## src/rtl/pipeline_reg_elastic_pkg.sv

```systemverilog
// Shared types for the elastic pipeline register: per-stage occupancy states.
package pipe_pkg;

    typedef enum logic [1:0] {
        ST_EMPTY = 2'd0,
        ST_BUSY  = 2'd1,
        ST_FULL  = 2'd2
    } stage_state_t;

endpackage

```

## src/rtl/pipeline_reg_elastic_if.sv

```systemverilog
// Valid/ready/payload link between adjacent elastic stages.
interface pipe_if #(
    parameter int DW = 32
);
    logic          valid;
    logic          ready;
    logic [DW-1:0] data;

    modport master (output valid, output data, input ready);
    modport slave  (input valid, input data, output ready);
endinterface

```

## src/rtl/pipeline_reg_elastic_skid_slot.sv

```systemverilog
// One elastic stage: main + skid register, registered upstream ready.
module skid_slot
    import pipe_pkg::*;
#(
    parameter int DW = 32
) (
    input  logic   clk_i,
    input  logic   rst_i,
    input  logic   flush_i,
    pipe_if.slave  up,
    pipe_if.master dn
);
    stage_state_t  r_state;
    stage_state_t  w_state_nxt;
    logic          r_ready;
    logic [DW-1:0] r_main;
    logic [DW-1:0] r_skid;
    logic          w_in;
    logic          w_out;
    logic          w_ld_main;
    logic          w_main_from_skid;
    logic          w_ld_skid;

    assign w_in     = up.valid & r_ready;
    assign w_out    = (r_state != ST_EMPTY) & dn.ready;
    assign up.ready = r_ready;
    assign dn.valid = (r_state != ST_EMPTY);
    assign dn.data  = r_main;

    always_comb begin
        w_state_nxt      = r_state;
        w_ld_main        = 1'b0;
        w_main_from_skid = 1'b0;
        w_ld_skid        = 1'b0;
        case (r_state)
            ST_EMPTY: begin
                if (w_in) begin
                    w_ld_main   = 1'b1;
                    w_state_nxt = ST_BUSY;
                end
            end
            ST_BUSY: begin
                if (w_in && w_out) begin
                    w_ld_main = 1'b1;
                end else if (w_in) begin
                    w_ld_skid   = 1'b1;
                    w_state_nxt = ST_FULL;
                end else if (w_out) begin
                    w_state_nxt = ST_EMPTY;
                end
            end
            ST_FULL: begin
                if (w_out) begin
                    w_main_from_skid = 1'b1;
                    w_state_nxt      = ST_BUSY;
                end
            end
            default: w_state_nxt = ST_EMPTY;
        endcase
        // A kill discards everything and suppresses any load in the same cycle.
        if (flush_i) begin
            w_state_nxt      = ST_EMPTY;
            w_ld_main        = 1'b0;
            w_main_from_skid = 1'b0;
            w_ld_skid        = 1'b0;
        end
    end

    always_ff @(posedge clk_i) begin
        if (rst_i) begin
            r_state <= ST_EMPTY;
            r_ready <= 1'b1;
            r_main  <= '0;
            r_skid  <= '0;
        end else begin
            r_state <= w_state_nxt;
            r_ready <= (w_state_nxt != ST_FULL);
            if (w_ld_main) begin
                r_main <= up.data;
            end else if (w_main_from_skid) begin
                r_main <= r_skid;
            end
            if (w_ld_skid) begin
                r_skid <= up.data;
            end
        end
    end
endmodule

```

## src/rtl/pipeline_reg_elastic.sv

```systemverilog
// Cascade of STAGES elastic skid stages with flush and a registered occupancy count.
module pipeline_reg_elastic
    import pipe_pkg::*;
#(
    parameter int DW     = 32,
    parameter int STAGES = 1,
    parameter int CW     = $clog2(2*STAGES+1)
) (
    input  logic          clk_i,
    input  logic          rst_i,
    input  logic          flush_i,
    input  logic          valid_i,
    output logic          ready_o,
    input  logic [DW-1:0] data_i,
    output logic          valid_o,
    input  logic          ready_i,
    output logic [DW-1:0] data_o,
    output logic [CW-1:0] occ_o
);
    pipe_if #(.DW(DW)) w_link [STAGES+1] ();

    logic          w_in_xfer;
    logic          w_out_xfer;
    logic [CW-1:0] r_occ;

    assign w_link[0].valid     = valid_i;
    assign w_link[0].data      = data_i;
    assign ready_o             = w_link[0].ready;
    assign valid_o             = w_link[STAGES].valid;
    assign data_o              = w_link[STAGES].data;
    assign w_link[STAGES].ready = ready_i;

    for (genvar g = 0; g < STAGES; g++) begin : g_stage
        skid_slot #(.DW(DW)) u_slot (
            .clk_i   (clk_i),
            .rst_i   (rst_i),
            .flush_i (flush_i),
            .up      (w_link[g]),
            .dn      (w_link[g+1])
        );
    end

    assign w_in_xfer  = valid_i & ready_o;
    assign w_out_xfer = valid_o & ready_i;

    // Total entries only change at the chain ends; interior moves cancel out.
    always_ff @(posedge clk_i) begin
        if (rst_i || flush_i) begin
            r_occ <= '0;
        end else begin
            r_occ <= r_occ + CW'(w_in_xfer) - CW'(w_out_xfer);
        end
    end

    assign occ_o = r_occ;
endmodule

```

## config.mk

```make
export PLATFORM = ihp-sg13g2
export DESIGN_NAME = pipeline_reg_elastic
export DESIGN_NICKNAME = d
export VERILOG_FILES = /design/src/rtl/pipeline_reg_elastic_pkg.sv /design/src/rtl/pipeline_reg_elastic_if.sv /design/src/rtl/pipeline_reg_elastic_skid_slot.sv /design/src/rtl/pipeline_reg_elastic.sv
export SDC_FILE = /design/constraint.sdc
export NUM_CORES = 1
export LEC_CHECK = 0
export ABC_AREA = 1
export BUFFER_PORTS_ARGS = -buffer_cell sg13g2_buf_2
export CAP_MARGIN = 30
export CORE_MARGIN = 30
export CORE_UTILIZATION = 30
export CTS_CLUSTER_SIZE = 5
export DETAILED_ROUTE_END_ITERATION = 12
export REMOVE_ABC_BUFFERS = 1
export SLEW_MARGIN = 20
export SYNTH_ARGS = -nofsm -noshare
export SYNTH_HDL_FRONTEND = slang
export SYNTH_HIERARCHICAL = 1
export SYNTH_SLANG_ARGS = --single-unit
export TNS_END_PERCENT = 20
```

## constraint.sdc

```tcl
create_clock -name clk_i -period 1.9 [get_ports clk_i]
set_clock_uncertainty 0.15 [all_clocks]
set_input_delay 0.38 -clock clk_i [delete_from_list [all_inputs] [get_ports clk_i]]
set_output_delay 0.38 -clock clk_i [all_outputs]
set_load 0.05 [all_outputs]
```

Word level (Yosys, flattened, before mapping)
Index checks and enable logic that the tools add are counted.
{ "totals": {"ff_bits": 69, "output_inout_bits": 36} }
{ "classes": {"n_mux": 19, "n_eq_ne": 3, "bitwise_logic": 2, "reduce_logical": 5, "n_addsub": 2} }
{ "op_table": {"columns": ["cell", "n"], "rows": [
  ["32-bit two-way mux", 2],
  ["2-bit two-way mux", 6],
  ["1-bit two-way mux", 9],
  ["2-bit one-hot mux with 3 select lines", 1],
  ["2-bit nonzero test", 2],
  ["2-bit by 1-bit adder with 2-bit output", 1],
  ["1-bit AND", 2],
  ["2-bit by 1-bit equality test with 1-bit output (second input constant)", 1],
  ["2-bit equality test (second input constant)", 1],
  ["2-bit logical NOT", 1],
  ["2-bit != test (second input constant)", 1],
  ["1-bit one-hot mux with 2 select lines", 1],
  ["2-bit by 1-bit subtractor with 2-bit output", 1],
  ["1-bit logical AND", 1],
  ["1-bit logical OR", 1]
]} }

Longest topological paths before layout
Gate-level depths: netlist of the first run.
{ "logic_depth": {"depth_word": 8, "depth_mapped": 10, "depth_no_buf": 10} }

Modules after synthesis
The synthesis of the first run kept the hierarchy.
{ "by_module_without_submodules": {"columns": ["mod", "seq_area_each_um2", "cells_each", "instances", "area_per_inst_um2"], "rows": [
  ["skid_slot", 3282.2, 480, 1, 6666.1],
  ["pipeline_reg_elastic", 98.0, 23, 1, 299.4]
]} }

Worst setup path after synthesis of the first run
Ideal clock, no wire load.
{ "synth_timing": {"kind": "reg-to-reg", "from": "register g_stage[0].u_slot.r_state[1]", "to": "register g_stage[0].u_slot.r_skid[7]", "path_stages_with_launch": 9, "setup_slack_ns": 0.533, "n_path_buf": 2, "arrival_ns": 1.097, "setup_time_ns": 0.121, "period_less_slack_ns": 1.367, "path_cell_list": "dfrbpq_1 -> inv_1 -> nand2_1 -> a21oi_2 -> and2_1 -> buf_2 -> buf_8 -> nor2_1 -> nor2_1"} }
{ "synth_via": {"elab_chain_cells": 6} }
{ "synth_lines": {"columns": ["element", "line_no", "rtl"], "rows": [
  ["start, declared", "pipeline_reg_elastic_skid_slot.sv:13", "stage_state_t r_state;"],
  ["start signal, assigned", "pipeline_reg_elastic_skid_slot.sv:76", "r_state <= w_state_nxt;"],
  ["2-bit nonzero test", null, null],
  ["via valid_o", "pipeline_reg_elastic.sv:15", "output logic valid_o,"],
  ["1-bit AND", "pipeline_reg_elastic_skid_slot.sv:25", "assign w_out = (r_state != ST_EMPTY) & dn.ready;"],
  ["1-bit logical AND", "pipeline_reg_elastic_skid_slot.sv:43", "if (w_in && w_out) begin"],
  ["1-bit two-way mux", "pipeline_reg_elastic_skid_slot.sv:43", null],
  ["1-bit two-way mux", "pipeline_reg_elastic_skid_slot.sv:35", "case (r_state)"],
  ["1-bit two-way mux", "pipeline_reg_elastic_skid_slot.sv:61", "if (flush_i) begin"],
  ["end signal, assigned", "pipeline_reg_elastic_skid_slot.sv:84", "r_skid <= up.data;"],
  ["end, declared", "pipeline_reg_elastic_skid_slot.sv:17", "logic [DW-1:0] r_skid;"]
]} }
The timed path passes the listed nets, and every way through them passes these cells.
A chain may end at the register's enable or synchronous reset.

Worst setup path in the final report of the first run
{ "layout_timing": {"from": "register g_stage[0].u_slot.r_ready", "to": "register g_stage[0].u_slot.r_main[16]"} }
{ "layout_via": {"elab_chain_cells": 6} }
{ "layout_lines": {"columns": ["element", "line_no", "rtl"], "rows": [
  ["start, declared", "pipeline_reg_elastic_skid_slot.sv:15", "logic r_ready;"],
  ["start signal, assigned", "pipeline_reg_elastic_skid_slot.sv:77", "r_ready <= (w_state_nxt != ST_FULL);"],
  ["1-bit AND (*)", "pipeline_reg_elastic_skid_slot.sv:24", "assign w_in = up.valid & r_ready;"],
  ["1-bit logical AND", "pipeline_reg_elastic_skid_slot.sv:43", null],
  ["1-bit two-way mux", "pipeline_reg_elastic_skid_slot.sv:43", null],
  ["1-bit one-hot mux with 2 select lines (*)", "pipeline_reg_elastic_skid_slot.sv:35", null],
  ["1-bit two-way mux (*)", "pipeline_reg_elastic_skid_slot.sv:61", null],
  ["32-bit two-way mux or 2-bit nonzero test (tied branches)", null, null],
  ["end signal, assigned", "pipeline_reg_elastic_skid_slot.sv:79", "r_main <= up.data;"],
  ["end signal, assigned", "pipeline_reg_elastic_skid_slot.sv:81", "r_main <= r_skid;"],
  ["end, declared", "pipeline_reg_elastic_skid_slot.sv:16", "logic [DW-1:0] r_main;"]
]} }
Every way passes the cells marked *; elsewhere a longest branch is shown, timed or not.

==> flow_summary.yaml, run 1 <==
critical_path:
  startpoint_type: "flip-flop"
  rrSetupSlack_ns: 0.45
  ff2ff_path_depth: 8
  critPathCaptureType: "flip-flop"
  setup.worst_path.end: "g_stage[0].u_slot/dn.data[16]$_SDFFE_PP0P_"
  cp_data_required_time_ns: 1.92
  worstPathArrival_ns: 1.47
  critical_path.slowest_cell: "nand3_1"
  worst_path_largest_cell_delay_ns: 0.23
  path_cells: "nand2_1 -> inv_1 -> nand3_1 -> buf_2 -> buf_1 -> nand3b_1 -> nand2_1 -> nor2_1"
  crit_top_cell: "nand2_1"
  r2r-start: "g_stage[0].u_slot/up.ready$_SDFF_PP1_"
  critPathMaxFanout: 8
  crit_path_start: "g_stage[0].u_slot/up.ready$_SDFF_PP1_"
  crit_type: "flip-flop to flip-flop"
  r2r_end: "g_stage[0].u_slot/dn.data[16]$_SDFFE_PP0P_"
cts:
  holdBufCountCts: 0
  cts_made_buffers: 17
  cts_buffer_depth: 2
  cts_resized: 0
  cts_setup_buffers: 0
  cts_root_buffer: "buf_8"
  h-tree-depth: 4
  cts_sinks: 69
  path_clk_slew_ns: 0.03
  clkLatencyLatePin_ns: 0.29
  cts_tree: "done"
yosys:
  synth_cells: 503
  ys_seq_elements: 69
  yosysWarnings: 4
  synth_seq_area_share_pct: 48.5
  netlist_area_mm2: 0.00697
  yosysUniqueCellTypes: 24
  avgSynthCellArea_um2: 13.8
floorplan:
  design.portCount: 73
  initial_utilization_pct: 30.4
  die_w_um: 212
  die_area_mm2: 0.0451
  dieHeight_um: 212
  rows: 40
  coreArea_mm2: 0.0229
  nWellTaps: 0
grt:
  grt_pass1_vias: 3383
  grt_max_degree: 17
  grt_pass1_wl_mm: 22.6
  grt_usage_pct: 4.48
  grt_overflow: 0
  antenna_found_initial: 0
timing:
  hold_violations: 0
  rsz0062_at_grt: "false"
  drv_fanout: 1
  period_share_pct: 76.2
  final-max-slew-violation-count: 0
  max_slew_margin_pct: 89.3
  final-setup-viol-count: 0
  fmax_mhz: 691
  period_minus_slack_ns: 1.45
  worstMarginPinSlew_ns: 0.268
  setup_ws_ns: 0.452
  holdWs_ns: 0.0835
pwr:
  peakVddDrop_v: 0.00813
  power_frac_seq_pct: 48.7
  p_clk_share_pct: 42.8
  netSwitchingPower_mw: 0.788
  p_per_area_mw_per_mm2: 469
  swShare_pct: 18.6
  p_int_mw: 3.45
  p_leak_nw: 900
  p_comb_share_pct: 8.6
final_layout:
  antenna_cells: 0
  stdcell_area_mm2: 0.00904
  nFillCells: 1537
  syn_to_final_growth_pct: 29.7
  fin_cells: 689
  nets: 717
  final_layout_size_suffix_gt1_share_pct: 16.1
job:
  drv_cap: 0
hold_path:
  worstHoldStart: "rst_i"
  holdPathStages: 2
  min_path_type: "input pin to flip-flop"
status:
  violations: "max-fanout violations"
  outcome: "finished with violations"
place:
  dp.cells: 661
  place.port_buffers: 72
  dp_slack_ns: 0.211
  place_hpwl_mm: 11.6
  placed_cell_area_mm2: 0.00823
  gp_congestion: 0.506
detailed_routing:
  drt_iter0_markers: 86
  ant_nets: 0
  via_count: 3266
  avgViaCountPerCell: 4.74
  wirelength_mm: 14.5
  drc: 0
  first_pass_iters: 4
  routedWlPerCell_um: 21.1
-- layer usage --
| layer | vias to the layer above | routed length, um | GRT usage (%) |
|---|---|---|---|
| Metal1 | 1921 | - | - |
| Metal2 | 1337 | 7940 | 11.1 |
| Metal3 | 8 | 6510 | 7.22 |
| Metal4 | 0 | 88 | 0 |
| Metal5 | - | 0 | 0 |
-- state kept, by name, indices dropped and copies added (netlist names) --
name	cells
g_stage.u_slot/up.ready	1
g_stage.u_slot/dn.data	32
g_stage.u_slot/r_state	2
g_stage.u_slot/r_skid	32
occ_o	2
-- cell usage after synthesis --
master	instances	share of area, %
buf_4	1	0.21
dfrbpq_1	69	49
nor2b_2	2	0.36
inv_1	39	3.0
nand2_2	6	0.94
nand4_1	1	0.16
nor3_2	1	0.23
buf_1	19	2.0
and2_1	1	0.13
xnor2_1	1	0.21
a21oi_1	34	4.4
nand2_1	73	7.6
o21ai_1	1	0.13
buf_2	10	1.3
xor2_1	1	0.21
nor2_2	1	0.16
a21oi_2	1	0.21
nor2_1	133	14
buf_8	3	1.0
nand2b_1	32	4.2
inv_2	3	0.31
nand3b_1	31	5.7
tiehi	2	0.21
nand3_1	38	4.9
-- cell families (layout without fill, tap and decap cells) --
group	count (synthesis)	count (layout)	synth area share [%]
AND/OR/NAND/NOR	319	319	38.2
buffers and inverters	75	194	7.87
XOR/XNOR	2	2	0.417
AO/OA/AOI/OAI	36	36	4.77
other	2	69	0.208
flip-flops	69	69	48.5
-- cell usage in the layout, fill, tap and decap left out --
master,instances
nand3_1,38
nor3_2,1
buf_2,77
dfrbpq_1,69
and2_1,1
buf_1,44
buf_16,16
o21ai_1,1
tiehi,69
nand4_1,1
nand2_2,6
a21oi_2,1
nor2b_2,2
nor2_1,133
nand2_1,73
xnor2_1,1
nor2_2,1
xor2_1,1
nand3b_1,31
inv_1,50
nand2b_1,32
buf_8,4
a21oi_1,34
inv_2,3
-- power groups by stage --
stage,sequential (mW),clock (mW),combinational (mW)
after CTS,2.06,1.85,0.369
final,2.06,1.81,0.363
after floorplan,2.15,0,0.178
after detailed placement,2.08,0,0.367
after global routing,2.07,1.92,0.405
after global placement,2.08,0,0.366
-- cell type report --
cell class	instances	area (um^2)	share of cell area, %
Multi-Input combinational cell	357	3020	33.5
Inverter	42	234	2.59
Tie cell	69	501	5.54
Clock buffer	17	749	8.29
Clock inverter	11	59.9	0.663
Timing Repair Buffer	124	1090	12.0
Sequential cell	69	3380	37.4
-- through the flow --
step           setup TNS (ns)  utilization [%]  total power [mW]
6_report                    0             39.4              4.24
5_1_grt                     0             39.4              4.39
4_1_cts                     0             39.4              4.28
3_5_place_dp                0             35.9              2.45
3_3_place_gp                0             35.9              2.44
2_1_floorplan          -31.29                -              2.33
-- worst max-delay path: cells and delay by family (launching register included) --
kind / cells / cell delay [ns]
buf+inv: 3 / 0.41
flops: 1 / 0.20
simple gates: 5 / 0.55
-- how the worst min path moves through the flow --
stage                                                            to  slack [ns]
after floorplan            g_stage[0].u_slot/r_skid[0]$_SDFFE_PP0P_        0.13
after global placement    g_stage[0].u_slot/r_skid[29]$_SDFFE_PP0P_        0.14
after detailed placement  g_stage[0].u_slot/r_skid[29]$_SDFFE_PP0P_        0.15
after CTS                 g_stage[0].u_slot/dn.data[7]$_SDFFE_PP0P_        0.06
after global routing      g_stage[0].u_slot/dn.data[7]$_SDFFE_PP0P_        0.06
final                     g_stage[0].u_slot/dn.data[7]$_SDFFE_PP0P_        0.08
(Power assumes the default switching activity.)
==> run 2: changes to the inputs <==
Clock period 1.9 ns to 1.5 ns, I/O delays scaled along.
==> flow_summary.yaml, run 2 (synthesis results as in run 1) <==
hold_path:
  worstHoldStart: "flush_i"
  min_path_type: "input pin to flip-flop"
  holdPathStages: 4
timing:
  setup_ws_ns: 0.167
  final-setup-viol-count: 0
  rsz0062_at_grt: "false"
  drv_fanout: 1
  final-max-slew-violation-count: 0
  worstMarginPinSlew_ns: 0.189
  holdWs_ns: 0.0761
  max_slew_margin_pct: 92.5
  period_share_pct: 88.8
  period_minus_slack_ns: 1.33
  hold_violations: 0
  fmax_mhz: 750
  tns_ns: 0
cts:
  path_clk_slew_ns: 0.03
  cts_buffer_depth: 2
  cts_root_buffer: "buf_8"
  cts_sinks: 69
  h-tree-depth: 4
  cts_tree: "done"
  clkLatencyLatePin_ns: 0.31
  cts_made_buffers: 17
critical_path:
  crit_path_start: "g_stage[0].u_slot/r_state[1]$_SDFF_PP0_"
  worstPathArrival_ns: 1.37
  critPathMaxFanout: 8
  critPathCaptureType: "flip-flop"
  crit_type: "flip-flop to flip-flop"
  ff2ff_path_depth: 9
  r2r-start: "g_stage[0].u_slot/r_state[1]$_SDFF_PP0_"
  cp_data_required_time_ns: 1.54
  startpoint_type: "flip-flop"
floorplan:
  rows: 40
  die_area_mm2: 0.0451
  coreArea_mm2: 0.0229
  nWellTaps: 0
  initial_utilization_pct: 30.4
  dieHeight_um: 212
  design.portCount: 73
  die_w_um: 212
pwr:
  p_total_mw: 5.38
  p_leak_nw: 893
  p_per_area_mw_per_mm2: 579
  peakVddDrop_v: 0.0133
place:
  placed_cell_area_mm2: 0.00846
  gp_congestion: 0.507
  place_hpwl_mm: 11.9
  dp_slack_ns: 0.0576
  place.port_buffers: 72
job:
  drv_cap: 0
detailed_routing:
  drt_iter0_markers: 130
  via_count: 3388
  ant_nets: 0
  first_pass_iters: 4
  routedWlPerCell_um: 20.9
  top_layer: "Metal4"
  wirelength_mm: 14.6
  dr_wl_metal3_mm: 6.65
  wl_metal4_um: 143
  drc: 0
  avgViaCountPerCell: 4.84
  wirelength_metal2_mm: 7.83
grt:
  antenna_found_initial: 0
  grt_pass1_vias: 3452
  grt_usage_pct: 4.48
  grt_pass1_wl_mm: 22.6
  grt_overflow: 0
  grt_max_degree: 17
final_layout:
  antenna_cells: 0
  final_common_cell: "nor2_1"
  layout_common_cells: "133 x nor2_1, 85 x buf_2, 71 x nand2_1"
  stdcell_area_mm2: 0.00929
  syn_to_final_growth_pct: 33.4
  nets: 728
  final_layout_size_suffix_gt1_share_pct: 19.3
status:
  outcome: "finished with violations"
  violations: "max-fanout violations"
run 2: cell count changes in the layout (fill, tap and decap cells not counted):
| cell | before | now |
|---|---|---|
| buf_1 | 44 | 32 |
| buf_4 | 0 | 9 |
| buf_2 | 77 | 85 |
| buf_8 | 4 | 9 |
| nand2_1 | 73 | 71 |
| nand2_2 | 6 | 8 |
| dlygate4sd3_1 | 0 | 1 |
run 2: path summary, 6_finish.rpt:
path / endpoint / slack (ns)
max: g_stage[0].u_slot/r_skid[11]$_SDFFE_PP0P_ / 0.17
max reg2reg: g_stage[0].u_slot/r_skid[11]$_SDFFE_PP0P_ / 0.17
min reg2reg: g_stage[0].u_slot/r_skid[2]$_SDFFE_PP0P_ / 0.15
min: occ_o[1]$_SDFF_PP0_ / 0.08
run 2: timing repair:
item                                    4_1_cts  5_1_grt
resized for setup                             0        2
endpoints found under the setup margin        0        8
setup buffers                                 0        0
hold buffers                                  1        0
endpoints found under the hold margin         2        0
run 2: where the power goes:
| group | internal [mW] | switching, mW |
|---|---|---|
| registers | 2.59 | 0.0239 |
| logic | 0.180 | 0.301 |
| clock network | 1.62 | 0.671 |
run 2: worst max-delay path: stages, from the launching register on:
cell	delay [ns]
dfrbpq_1	0.20
inv_1	0.08
nand2_2	0.09
a21oi_2	0.10
buf_2	0.13
buf_2	0.14
buf_2	0.15
nand3_1	0.08
nand2_1	0.04
nor2_1	0.04
run 2: cell type report:
type                            count  area [um^2]
Fill cell                        1505        13600
Sequential cell                    69         3380
Multi-Input combinational cell    357         3030
Timing Repair Buffer              135         1340
Clock buffer                       17          749
Tie cell                           69          501
Inverter                           42          234
Clock inverter                     11         59.9
run 2: through the flow:
stage / util, % / std cells
4_1_cts: 40.5 / 700
2_1_floorplan: - / 537
6_report: 40.5 / 700
3_3_place_gp: 36.9 / 671
5_1_grt: 40.5 / 700
3_5_place_dp: 36.9 / 671
run 2: routing by layer:
layer,up-vias,global-route usage (%)
Metal1,1943,-
Metal3,24,7.48
Metal5,-,0
Metal2,1421,10.8
Metal4,0,0
==> run 3: changes to the inputs <==
Settings changed: RECOVER_POWER from default to 100, SKIP_CTS_REPAIR_TIMING from default to 1.
==> flow_summary.yaml, run 3 (synthesis results as in run 1) <==
critical_path:
  critPathCaptureType: "flip-flop"
  crit_path_start: "rst_i"
  r2r-start: "g_stage[0].u_slot/r_state[1]$_SDFF_PP0_"
  cp_data_required_time_ns: 1.51
  startpoint_type: "input pin"
  critPathMaxFanout: 8
  crit_type: "input pin to flip-flop"
  worstPathArrival_ns: 1.37
  ff2ff_path_depth: 8
  r2r_end: "g_stage[0].u_slot/r_skid[11]$_SDFFE_PP0P_"
  rrSetupSlack_ns: 0.15
  setup.worst_path.end: "g_stage[0].u_slot/r_skid[22]$_SDFFE_PP0P_"
detailed_routing:
  wirelength_mm: 14.6
  avgViaCountPerCell: 4.86
  dr_wl_metal3_mm: 6.67
  via_count: 3401
  ant_nets: 0
  routedWlPerCell_um: 20.9
  wl_metal4_um: 107
  drt_iter0_markers: 119
  wirelength_metal2_mm: 7.85
  first_pass_iters: 4
  drc: 0
floorplan:
  rows: 40
  dieHeight_um: 212
  design.portCount: 73
  initial_utilization_pct: 30.4
  nWellTaps: 0
  coreArea_mm2: 0.0229
  die_w_um: 212
  die_area_mm2: 0.0451
cts:
  path_clk_slew_ns: 0.03
  h-tree-depth: 4
  clkLatencyLatePin_ns: 0.31
  cts_buffer_depth: 2
  cts_sinks: 69
  cts_root_buffer: "buf_8"
  cts_tree: "done"
  cts_made_buffers: 17
timing:
  rsz0062_at_grt: "false"
  period_share_pct: 90.5
  final-max-slew-violation-count: 0
  max_slew_margin_pct: 90.1
  hold_violations: 0
  worstMarginPinSlew_ns: 0.248
  drv_fanout: 1
  fmax_mhz: 737
  holdWs_ns: 0.0758
  final-setup-viol-count: 0
  period_minus_slack_ns: 1.36
grt:
  antenna_found_initial: 0
  grt_pass1_vias: 3446
  grt_overflow: 0
  grt_usage_pct: 4.48
  grt_pass1_wl_mm: 22.5
  grt_max_degree: 17
pwr:
  p_leak_nw: 894
  p_total_mw: 5.36
  p_per_area_mw_per_mm2: 586
  peakVddDrop_v: 0.0133
final_layout:
  layout_common_cells: "133 x nor2_1, 77 x buf_1, 72 x nand2_1"
  final_layout_size_suffix_gt1_share_pct: 12.7
  antenna_cells: 0
  fin_cells: 700
  fin_util_pct: 39.9
  final_common_cell: "nor2_1"
  syn_to_final_growth_pct: 31.3
  nets: 728
job:
  drv_cap: 0
hold_path:
  min_path_type: "input pin to flip-flop"
status:
  outcome: "finished with violations"
  violations: "max-fanout violations"
place:
  place_hpwl_mm: 11.9
  dp.cells: 671
  gp_congestion: 0.507
  place.port_buffers: 72
-- run 3: cell count changes in the layout (fill, tap and decap cells not counted) --
| cell | delta |
|---|---|
| buf_8 | -3 |
| buf_4 | -4 |
| nand2_2 | -1 |
| nand2_1 | +1 |
| buf_2 | -38 |
| buf_1 | +45 |
-- run 3: how the worst min path moves through the flow --
stage                                                endpoint  depth (start not counted)  slack (ns)                                 startpoint
floorplan            g_stage[0].u_slot/r_skid[0]$_SDFFE_PP0P_                          2        0.13   g_stage[0].u_slot/r_skid[0]$_SDFFE_PP0P_
global placement     g_stage[0].u_slot/r_skid[9]$_SDFFE_PP0P_                          2        0.14   g_stage[0].u_slot/r_skid[9]$_SDFFE_PP0P_
global route                              occ_o[1]$_SDFF_PP0_                          4        0.02                                    flush_i
detailed placement  g_stage[0].u_slot/r_skid[23]$_SDFFE_PP0P_                          2        0.15  g_stage[0].u_slot/r_skid[23]$_SDFFE_PP0P_
finish                                    occ_o[1]$_SDFF_PP0_                          4        0.08                                    flush_i
CTS                 g_stage[0].u_slot/dn.data[7]$_SDFFE_PP0P_                          2      -0.004                                      rst_i
-- run 3: stage by stage --
step | setup WS [ns] | area, um^2 | TNS [ns]
3_3_place_gp | 0.0451 | 8460 | 0
6_report | 0.143 | 9140 | 0
5_1_grt | 0.00431 | 9140 | 0
3_5_place_dp | 0.0576 | 8460 | 0
2_1_floorplan | -1.36 | 7140 | -57.14
4_1_cts | 0.151 | 9270 | 0
-- run 3: layout make-up --
| cell class | instances | area [um^2] |
|---|---|---|
| Clock buffer | 17 | 749 |
| Inverter | 42 | 234 |
| Sequential cell | 69 | 3380 |
| Fill cell | 1533 | 13800 |
| Clock inverter | 11 | 59.9 |
| Timing Repair Buffer | 135 | 1190 |
| Tie cell | 69 | 501 |
| Multi-Input combinational cell | 357 | 3030 |
-- run 3: per-layer routing --
metal	GRT usage, %	share of wire [%]	up-vias
Metal1	-	-	1944
Metal2	10.8	54	1438
Metal3	7.47	46	19
Metal4	0	0.73	0
Metal5	0	0	-
-- run 3: worst max-delay path, stage by stage --
cell           delay, ns
dlygate4sd3_1       0.36
buf_1               0.12
inv_1               0.07
buf_1               0.18
buf_1               0.19
nand2_1             0.08
nor2_1              0.07
-- run 3: power by group --
part / total (mW) / switching, mW / internal, mW
Combinational: 0.461 / 0.301 / 0.161
Clock: 2.29 / 0.670 / 1.62
Sequential: 2.61 / 0.0229 / 2.59
Total: 5.36 / 0.993 / 4.37
